### config.mk
export PLATFORM = asap7
export DESIGN_NAME = vend_core_n
export DESIGN_NICKNAME = d
export VERILOG_FILES = /design/src/rtl/vend_core_n.sv
export SDC_FILE = /design/constraint.sdc
export NUM_CORES = 1
export LEC_CHECK = 0
export BUFFER_PORTS_ARGS = -buffer_cell BUFx2_ASAP7_75t_R
export CAP_MARGIN = 20
export CELL_PAD_IN_SITES_DETAIL_PLACEMENT = 0
export CELL_PAD_IN_SITES_GLOBAL_PLACEMENT = 1
export CORE_MARGIN = 2
export CORE_UTILIZATION = 35
export CORNER = BC
export DETAILED_ROUTE_END_ITERATION = 10
export HOLD_SLACK_MARGIN = 5.0
export PLACE_DENSITY = 0.7
export SKIP_CTS_REPAIR_TIMING = 1
export SLEW_MARGIN = 20
export SYNTH_ARGS = -nofsm -noshare
export SYNTH_HDL_FRONTEND = slang
export SYNTH_SLANG_ARGS = --single-unit
### constraint.sdc
# times in ps, capacitances in fF
create_clock -name CLK -period 943 [get_ports CLK]
set_clock_uncertainty 10 [all_clocks]
set_input_delay 235.75 -clock CLK [delete_from_list [all_inputs] [get_ports CLK]]
set_output_delay 235.75 -clock CLK [all_outputs]
set_load 1 [all_outputs]
### src/rtl/vend_core_n.sv
// N-item vending controller: coin credit accumulation, per-item pricing,
// sensor-confirmed dispense and tick-paced change return on one system clock.
module vend_core_n #(
  parameter int unsigned N_ITEMS    = 4,
  parameter int unsigned PRICE_W    = 8,
  parameter logic [N_ITEMS*PRICE_W-1:0] PRICES = {8'd10, 8'd7, 8'd5, 8'd3},
  parameter int unsigned MAX_CREDIT = 99,
  parameter int unsigned TICK_DIV   = 10_000_000,
  parameter int unsigned DISP_TICKS = 20,
  parameter int unsigned IDLE_TICKS = 300,
  localparam int unsigned IDX_W     = (N_ITEMS > 1) ? $clog2(N_ITEMS) : 1
) (
  input  logic               CLK,
  input  logic               RST,
  input  logic               coin_valid,
  input  logic [1:0]         coin_val,
  input  logic               sel_valid,
  input  logic [IDX_W-1:0]   sel_idx,
  input  logic               cancel,
  input  logic               BTN_sensor,
  output logic [N_ITEMS-1:0] dispense,
  output logic               change_pulse,
  output logic               coin_reject,
  output logic [PRICE_W-1:0] credit,
  output logic               busy,
  output logic               err
);

  localparam int unsigned TICK_W  = (TICK_DIV > 1) ? $clog2(TICK_DIV) : 1;
  localparam int unsigned TMR_MAX = (DISP_TICKS > IDLE_TICKS) ? DISP_TICKS : IDLE_TICKS;
  localparam int unsigned TMR_W   = $clog2(TMR_MAX + 1);
  localparam int unsigned SUM_W   = PRICE_W + 1;

  typedef enum logic [1:0] {
    S_IDLE,
    S_CREDIT,
    S_DISPENSE,
    S_CHANGE
  } state_t;

  state_t             state, state_d;
  logic [TICK_W-1:0]  tick_cnt;
  logic               tick_c;
  logic [TMR_W-1:0]   timer, timer_d;
  logic [IDX_W-1:0]   sel_q, sel_d;
  logic [PRICE_W-1:0] credit_d;
  logic [N_ITEMS-1:0] dispense_d;
  logic               change_d, reject_d, err_d, busy_d;

  logic [PRICE_W-1:0] coin_units_c;
  logic [SUM_W-1:0]   coin_sum_c;
  logic               coin_seen_c, coin_ok_c;
  logic [PRICE_W-1:0] credit_in_c;
  logic [PRICE_W-1:0] sel_price_c, held_price_c;
  logic               sel_ok_c, activity_c;

  function automatic logic [PRICE_W-1:0] price_of(input logic [IDX_W-1:0] idx);
    price_of = '0;
    for (int i = 0; i < int'(N_ITEMS); i++) begin
      if (IDX_W'(i) == idx) price_of = PRICES[i*PRICE_W +: PRICE_W];
    end
  endfunction

  // Free-running tick prescaler, independent of FSM state
  assign tick_c = (tick_cnt == TICK_W'(TICK_DIV - 1));

  always_ff @(posedge CLK or negedge RST) begin
    if (!RST)        tick_cnt <= '0;
    else if (tick_c) tick_cnt <= '0;
    else             tick_cnt <= tick_cnt + TICK_W'(1);
  end

  // Coin evaluation and selection qualification
  always_comb begin
    coin_units_c = '0;
    case (coin_val)
      2'b01:   coin_units_c = PRICE_W'(1);
      2'b10:   coin_units_c = PRICE_W'(2);
      2'b11:   coin_units_c = PRICE_W'(5);
      default: coin_units_c = '0;
    endcase
    coin_seen_c  = coin_valid && (coin_val != 2'b00);
    coin_sum_c   = {1'b0, credit} + {1'b0, coin_units_c};
    coin_ok_c    = coin_seen_c && ((state == S_IDLE) || (state == S_CREDIT))
                   && (coin_sum_c <= SUM_W'(MAX_CREDIT));
    credit_in_c  = coin_ok_c ? coin_sum_c[PRICE_W-1:0] : credit;
    sel_price_c  = price_of(sel_idx);
    held_price_c = price_of(sel_q);
    sel_ok_c     = sel_valid && (32'(sel_idx) < N_ITEMS) && (sel_price_c <= credit_in_c);
    activity_c   = coin_seen_c || sel_valid || cancel;
  end

  // Next-state and next-output logic
  always_comb begin
    state_d    = state;
    credit_d   = credit;
    dispense_d = dispense;
    timer_d    = timer;
    sel_d      = sel_q;
    change_d   = 1'b0;
    reject_d   = coin_seen_c && !coin_ok_c;
    err_d      = coin_ok_c ? 1'b0 : err;

    case (state)
      S_IDLE: begin
        if (coin_ok_c) begin
          state_d  = S_CREDIT;
          credit_d = credit_in_c;
          timer_d  = '0;
        end
      end
      S_CREDIT: begin
        credit_d = credit_in_c;
        if (cancel) begin
          state_d = S_CHANGE;
          timer_d = '0;
        end else if (sel_ok_c) begin
          state_d    = S_DISPENSE;
          sel_d      = sel_idx;
          dispense_d = N_ITEMS'(1) << sel_idx;
          timer_d    = '0;
        end else if (activity_c) begin
          timer_d = '0;
        end else if (tick_c) begin
          if (timer == TMR_W'(IDLE_TICKS - 1)) begin
            state_d = S_CHANGE;
            timer_d = '0;
          end else begin
            timer_d = timer + TMR_W'(1);
          end
        end
      end
      S_DISPENSE: begin
        if (BTN_sensor) begin
          credit_d   = credit - held_price_c;
          dispense_d = '0;
          state_d    = (credit == held_price_c) ? S_IDLE : S_CHANGE;
        end else if (tick_c) begin
          if (timer == TMR_W'(DISP_TICKS - 1)) begin
            err_d      = 1'b1;
            dispense_d = '0;
            state_d    = S_CHANGE;
            timer_d    = '0;
          end else begin
            timer_d = timer + TMR_W'(1);
          end
        end
      end
      S_CHANGE: begin
        // Last unit leaves on the same edge the FSM returns to IDLE
        if (credit == '0) begin
          state_d = S_IDLE;
        end else if (tick_c) begin
          change_d = 1'b1;
          credit_d = credit - PRICE_W'(1);
          if (credit == PRICE_W'(1)) state_d = S_IDLE;
        end
      end
      default: begin
        state_d    = S_IDLE;
        credit_d   = '0;
        dispense_d = '0;
      end
    endcase

    busy_d = (state_d == S_DISPENSE) || (state_d == S_CHANGE);
  end

  always_ff @(posedge CLK or negedge RST) begin
    if (!RST) begin
      state        <= S_IDLE;
      timer        <= '0;
      sel_q        <= '0;
      credit       <= '0;
      dispense     <= '0;
      change_pulse <= 1'b0;
      coin_reject  <= 1'b0;
      busy         <= 1'b0;
      err          <= 1'b0;
    end else begin
      state        <= state_d;
      timer        <= timer_d;
      sel_q        <= sel_d;
      credit       <= credit_d;
      dispense     <= dispense_d;
      change_pulse <= change_d;
      coin_reject  <= reject_d;
      busy         <= busy_d;
      err          <= err_d;
    end
  end

endmodule

### Yosys cells after proc, flatten, opt, wreduce, memory -nomap -nowiden

Index checks and enable logic that the tools add are counted.

* add/sub/neg operators: 5
* order comparisons: 2
* eq/ne operators: 30
* shift operators: 1
* muxes and demuxes: 54
* bitwise logic cells: 1
* reductions and logical operators: 21

Operators with widths (number)
* two-way mux 8 bit: 11
* two-way mux 9 bit: 9
* one-hot mux 8 bit (4 select lines): 1
* two-way mux 2 bit: 15
* one-hot mux 9 bit (3 select lines): 1
* adder 24 x 1 -> 24 bit, second input constant: 1
* equality test 24 bit, second input constant: 1
* two-way mux 24 bit: 1
* two-way mux 4 bit: 5
* inequality test 2 bit, second input constant: 8
* equality test 2 bit, second input constant: 6
* AND reduction 5 bit: 2
* adder 8 x 8 -> 9 bit: 1
* adder 9 x 1 -> 9 bit, second input constant: 1
* equality test 9 x 5 -> 1 bit, second input constant: 1
* equality test 9 bit, second input constant: 1
* <= comparator 9 x 7 -> 1 bit, second input constant: 1
* one-hot mux 3 bit (3 select lines): 1
* equality test 2 bit, first input constant: 4
* equality test 8 x 1 -> 1 bit, second input constant: 1
* equality test 8 bit: 1
* <= comparator 8 bit: 1
* zero test 8 bit: 1
* two-way mux 1 bit: 8
* 18 further kinds: 31

* register bits after elaboration: 53
* input port bits: 10
* word-level logic and storage cells: 124

### Logic depth before layout (Yosys ltp)

Gate-level depths: netlist of the first run.

* depth after elaboration: 13
* gate-level depth with buffers: 14
* mapped depth without buffers: 12

### Worst setup path after synthesis of the first run

OpenSTA, ideal clock, no wires.

* kind: in2reg
* start: input coin_val[0]
* end: register timer[8]
* arrival time: 534.1 ps
* required time: 918.1 ps
* setup slack: 384.0 ps
* stages on the path: 13
* buffers on the path: 1
* cell sequence: NAND2x1 > OA21x2 > AND2x2 > FAx1 > OR3x1 > AO221x1 > OAI21x1 > NAND3x1 > OA211x2 > BUFx2 > NAND2x1 > OR5x1 > NAND2x1

* word-level cells in the longest chain between the ends: 11
* elaborated cells between the ends (all ways): 22
* classes of those cells: 1 x add/sub; 2 x order compare; 5 x eq/ne; 6 x mux; 8 x reduce/logical

Ends and longest elaborated chain
* start, declared: line 16 `input logic [1:0] coin_val,`
* equality test 2 bit or equality test 2 x 1 -> 1 bit (tied branches): line 76 `case (coin_val)`
* one-hot mux 3 bit (3 select lines): line 76
* adder 8 x 8 -> 9 bit: line 83 `coin_sum_c = {1'b0, credit} + {1'b0, coin_units_c};`
* <= comparator 9 x 7 -> 1 bit: line 85 `&& (coin_sum_c <= SUM_W'(MAX_CREDIT));`
* logical AND 1 bit: line 85
* two-way mux 8 bit: line 86 `credit_in_c = coin_ok_c ? coin_sum_c[PRICE_W-1:0] : credit;`
* <= comparator 8 bit: line 89 `sel_ok_c = sel_valid && (32'(sel_idx) < N_ITEMS) && (sel_price_c <= credit_in_c);`
* logical AND 1 bit: line 89
* two-way mux 9 bit: line 117 `end else if (sel_ok_c) begin`
* two-way mux 9 bit: line 114 `if (cancel) begin`
* one-hot mux 9 bit (3 select lines): line 104 `case (state)`
* end signal, assigned: line 182 `timer <= timer_d;`
* end, declared: line 44 `logic [TMR_W-1:0] timer, timer_d;`

Parallel ways exist; a longest one is shown, timed or not.
A chain may end at the register's enable or synchronous reset.

### Worst setup path in the final report of the first run

Ends and elaborated chain as after synthesis.

==> results.md, run 1 <==
- Post-DP HPWL: 706 um
- GR M3 Demand/Resource: a little under a tenth
- GRT busiest layer: M2
- Final instance area: 56.5 um^2
- Final wirelength: around 970 um
- Largest net degree at the start of global routing: 53
- CTS tree: done
- Clock transition at path regs: 23 ps
- CP startpoint kind: input pin
- Warnings from Yosys: 1
- Period utilization: approximately 58%
- Reg2reg start: credit[1]
- Wire length per cell: around 1.9 um
- Measured slew at the worst slew-check pin: 221 ps
- Arr. time, crit path: roughly 570 ps
- Final Hold Fails: 0
- Num CTS Buffers: 5
- # IOs: 26
- Crit path cell chain: BUFx2, NAND2x1, OA21x2, AND2x2, FAx1, OR3x1, AO221x1, OAI21x1, NAND3x1, OA211x2, NAND2x1, OR5x1, NAND2x1
- Max-slew headroom: between 30% and 40%
- Global routing usage on M2: a little under an eighth
- Yosys reg bits: 52
- Port bufs: 25
- Antenna diode instance count: 0
- Number of global-route vias before repair: approximately 3,200
- Layout cell share with drive strength beyond 1: 27.8%
- Total grt overflow: 0
- Mapped Area: 49.7 um^2
- Number of antenna-violating nets in the routed design: 0
- Initial core utilization: 36.2%
- R2R setup slack: between 500 and 600 ps
- Clock latency on the worst-skew pair: ~46 ps
- H-tree Lvls: 2
- Fmax: around 1800 MHz
- LEAKAGE: ~27 nW
- Critical path endpoint category: flop
- Crit-path slowest cell: FAx1
- Vias: roughly 3,500
- Crit. Startpoint: coin_val[0]
- Sequential area share after synthesis: 39.6%
- First-pass GRT wire length: between 1500 and 2000 um
- Gate Count Post-Synth: 354
- Setup TNS: 0 ps
- Worst r2r path cells: 11
- Area Overhead vs Synth: 13.6%
- GR Util M4: roughly 1.5%
- Primary FF master, synth: DFFASRHQNx1
- Maxcap violations: 0
- Setup Crit Path Kind: in2reg
- Async set-reset flop share out of synthesis: 100%
- Final slew viol count: 0
- DRC Markers: 0
- Setup violations, final: 0
- Avg Inst Size Synth: about 0.14 um^2
- CP max stage delay: slightly above 60 ps
- Status: completed
- Min Tclk post-route: around 550 ps
- Vias per cell: 6.81
- Die width: 15.9 um
- CP required: 966 ps
- Peak VDD IR: 1.50 mV
- Final #Nets: between 400 and 500
- Unrepaired setup endpoints after global routing: false
- Die Height: between 15 and 20 um
- Iter 0 DRT Violations: between 100 and 150
- Cell mode on critical path: NAND2x1
- Synth cell types: 37
- Crit path max fanout: 10
- Hold_ws: between 30 and 40 ps
- Dpl cell area: around 55 um^2
- PD cells: approximately 7200 mW/mm^2
- Min-delay src: tick_cnt[0]
- Overall Global Routing Usage: under 10%
- Total iterations of the first detailed-routing run: 4
- Worst min-delay path class: reg2reg
- Core area: around 140 um^2
- Placer congestion estimate: 0.539
- Root Buffer: BUFx4
- Core Rows: 43
- # clock sinks: 52
- DIE AREA: roughly 250 um^2
- Hold Crit Depth: 0
- Maximum clock insertion buffer count: 2
-- registers in the layout, indices dropped and copies added, names as in the netlist --
name,cells
timer,9
err,1
credit,8
state,1
change_pulse,1
coin_reject,1
dispense,4
busy,1
tick_cnt,24
sel_q,2
-- layout make-up --
cell class / instances / area (um^2)
sequential: 52 / 19.7
tap: 86 / 2.51
tie: 52 / 2.27
clock buffer: 6 / 0.744
inverter: 43 / 1.88
multi-input combinational: 245 / 27.1
clock inverter: 2 / 0.408
timing repair buffer: 25 / 1.82
fill: 714 / 80.8
-- cells in the final DEF, fill, tap and decap left out, types with 3 or more instances in the layout --
| cell type | count |
|---|---|
| AND3x1 | 12 |
| OR5x1 | 3 |
| AO221x1 | 3 |
| INVx1 | 43 |
| AND5x1 | 4 |
| BUFx2 | 25 |
| XNOR2x2 | 12 |
| OAI22x1 | 4 |
| AOI21x1 | 6 |
| FAx1 | 4 |
| AND4x1 | 7 |
| TIEHIx1 | 52 |
| OR3x1 | 21 |
| DFFASRHQNx1 | 52 |
| NAND2x1 | 23 |
| AO32x1 | 3 |
| OA21x2 | 19 |
| AND2x2 | 17 |
| XOR2x2 | 11 |
| BUFx4 | 5 |
| OR4x1 | 8 |
| OA211x2 | 9 |
| NOR2x1 | 18 |
| OR2x2 | 9 |
| OAI21x1 | 16 |
| AO21x1 | 18 |
-- critical path: cells and delay by family --
family / cells / cell delay, ps
adders and majority gates: 1 / 62
buffers and inverters: 1 / 15
and+or+nand+nor: 7 / 148
AOI/OAI and AO/OA: 4 / 109
-- layer usage --
layer / wire, um / part of all wire [%]
M5: 19 / 2.0
M2: 415 / 43
M3: 459 / 48
M6: 0 / 0
M4: 70 / 7.3
M7: 0 / 0
-- per-stage QoR --
step	total power, mW	instances	setup WS (ps)	utilization, %
floorplan	0.326	405	384	-
global placement	0.353	503	355	40.3
detailed placement	0.354	503	349	40.3
CTS	0.406	511	398	41.1
global route	0.421	511	383	41.1
finish	0.404	511	392	41.1
-- cell usage after synthesis, types with 6 or more instances --
master | count | share of area (%)
DFFASRHQNx1 | 52 | 40
OR2x2 | 9 | 1.6
XNOR2x2 | 12 | 3.9
OA21x2 | 19 | 3.9
AND4x1 | 7 | 1.4
BUFx2 | 13 | 1.9
AND2x2 | 17 | 3.0
OR4x1 | 8 | 1.6
INVx1 | 43 | 3.8
NOR2x1 | 18 | 3.2
AND3x1 | 12 | 2.1
AO21x1 | 18 | 3.2
XOR2x2 | 11 | 3.5
NAND2x1 | 23 | 4.0
OAI21x1 | 16 | 3.8
OA211x2 | 9 | 2.1
AOI21x1 | 6 | 1.4
OR3x1 | 21 | 3.7
-- cell families (layout without fill, tap and decap cells) --
family	after synthesis	after routing	synth area share (%)
AND/OR/NAND/NOR	125	125	23.3
AO/OA/AOI/OAI	92	92	21.9
buffers and inverters	56	76	5.69
flip-flops	52	52	39.6
XOR/XNOR	24	24	7.77
adder cells (fa/ha/maj)	4	4	1.64
other	1	52	0.0880
-- where the power goes --
| part | internal (mW) | switching (mW) | total, mW |
|---|---|---|---|
| Sequential | 0.0849 | 0.0386 | 0.123 |
| Combinational | 0.113 | 0.115 | 0.229 |
| Clock | 0.0218 | 0.0302 | 0.0520 |
-- path summary, 6_finish.rpt --
kind	to
max	timer[8]
min	tick_cnt[0]
max reg2reg	timer[8]
min reg2reg	tick_cnt[0]
max in group asynchronous	sel_q[0]
min in group asynchronous	tick_cnt[23]
Power figures use the tool's default switching activity.
==> run 2: changes to the inputs <==
==> constraint.sdc (replaced) <==
# times in ps, capacitances in fF
create_clock -name CLK -period 550 [get_ports CLK]
set_clock_uncertainty 10 [all_clocks]
set_input_delay 137.5 -clock CLK [delete_from_list [all_inputs] [get_ports CLK]]
set_output_delay 137.5 -clock CLK [all_outputs]
set_load 1 [all_outputs]
==> results.md, run 2 (synthesis gave the netlist of run 1 again) <==
- Top Metal Used: M5
- Root Buffer: BUFx4
- PD cells: ~12,000 mW/mm^2
- Vias: around 3,500
- Min-delay src: tick_cnt[0]
- Status: completed
- Number of global-route vias before repair: 3,188
- Seq pwr share: 30.5%
- # IOs: 26
- LEAKAGE: 26.8 nW
- CP required: about 570 ps
- Number of antenna-violating nets in the routed design: 0
- CTS tree: done
- Crit path max fanout: 10
- DIE AREA: 253 um^2
- Pre-CTS setup slack: ~53 ps
- Maxcap violations: 0
- Die Height: between 15 and 20 um
- Largest regs: tick_cnt (24), timer (9), credit (8)
- Wire length per cell: 1.89 um
- Overall Global Routing Usage: 4.78%
- Largest net degree at the start of global routing: 53
- Port bufs: 25
- Setup Crit Path Kind: in2reg
- Arr. time, crit path: 474 ps
- Final slew viol count: 0
- M4 wire length: between 70 and 80 um
- RR Endpoint: timer[8]
- Area Overhead vs Synth: 13.6%
- Maximum clock insertion buffer count: 2
- Final Util: between 40 and 50%
- Setup violations, final: 0
- Core Rows: between 40 and 50
- Num CTS Buffers: 5
- Fmax: 2220 MHz
- DRT M2 WL: 404 um
- Period utilization: ~80%
- Min Tclk post-route: between 400 and 500 ps
- Reg2reg start: credit[1]
- DRC Markers: 0
- Final #Nets: 438
- Largest Register: tick_cnt
- Worst Hold Endpoint: tick_cnt[0]
- Core area: 137 um^2
- Most frequent cells in the layout: DFFASRHQNx1, TIEHIx1, INVx1
- Layout cell share with drive strength beyond 1: 27.8%
- Net Switching: between 0.3 and 0.4 mW
- Combinational Power Share: 56.6%
- Sw Ratio: a little under half
- First-pass GRT wire length: approximately 1600 um
- CP startpoint kind: input pin
- Clock transition at path regs: roughly 23 ps
- Crit. Startpoint: coin_val[0]
- Critical path endpoint category: flop
- Post-DP HPWL: slightly above 700 um
- Iter 0 DRT Violations: between 100 and 150
- Final Hold Fails: 0
- Peak VDD IR: approximately 2.6 mV
- # clock sinks: 52
- Largest register FFs: 24
- Measured slew at the worst slew-check pin: 170 ps
- Unrepaired setup endpoints after global routing: false
- Final wirelength: 965 um
- Worst r2r path cells: 11
- Cell Int Power: 0.377 mW
- DR WL M3: approximately 460 um
- Die width: ~16 um
- Placer congestion estimate: ~0.54
- Hold Crit Depth: 0
- Setup TNS: 0 ps
- R2R setup slack: 124 ps
- H-tree Lvls: 2
- Setup ws final: approximately 100 ps
- Initial core utilization: between 30 and 40%
- Total grt overflow: 0
- Antenna diode instance count: 0
- Clock latency on the worst-skew pair: 47 ps
- Max-slew headroom: ~47%
- Clk pwr share: between 10% and 20%
- Worst min-delay path class: reg2reg
- Total iterations of the first detailed-routing run: 3
- Vias per cell: a little under 7
run 2: critical path: stages:
cell     delay [ps]
BUFx2            15
NAND2x1          10
OA21x2           18
AND2x2           16
FAx1             60
OR3x1            20
AO221x1          30
OAI21x1          30
NAND3x1          30
OA211x2          31
NAND2x1          24
OR5x1            39
NAND2x1           9
run 2: cell type report:
class	count	area, um^2
Clock buffer	6	0.744
Clock inverter	2	0.408
Fill cell	724	80.8
Inverter	43	1.88
Multi-Input combinational cell	245	27.1
Sequential cell	52	19.7
Tap cell	86	2.51
Tie cell	52	2.27
Timing Repair Buffer	25	1.82
run 2: worst max path at each step:
| stage | endpoint |
|---|---|
| detailed placement | timer[8] |
| global placement | timer[8] |
| floorplan | timer[8] |
| finish | timer[8] |
| CTS | timer[8] |
| global route | timer[8] |
run 2: metal layers:
metal,vias to the layer above,global-route usage [%]
M7,-,0
M6,0,0
M5,0,1.20
M4,18,1.48
M3,169,9.04
M2,2003,11.6
M1,1309,-
run 2: stage by stage:
step           std cells  hold WS [ps]  instance area (um^2)  power [mW]
6_report             511          31.3                  56.5       0.693
5_1_grt              511          32.9                  56.5       0.723
4_1_cts              511          30.9                  56.5       0.696
3_5_place_dp         503          33.3                  55.3       0.606
3_3_place_gp         503          32.0                  55.3       0.606
2_1_floorplan        405          30.1                  51.9       0.559
run 2: power groups by stage:
stage / clock [mW] / sequential [mW] / combinational, mW
5_1_grt: 0.0955 / 0.216 / 0.412
3_5_place_dp: 0 / 0.214 / 0.392
4_1_cts: 0.0915 / 0.211 / 0.393
2_1_floorplan: 0 / 0.174 / 0.384
6_report: 0.0894 / 0.212 / 0.392
3_3_place_gp: 0 / 0.215 / 0.391
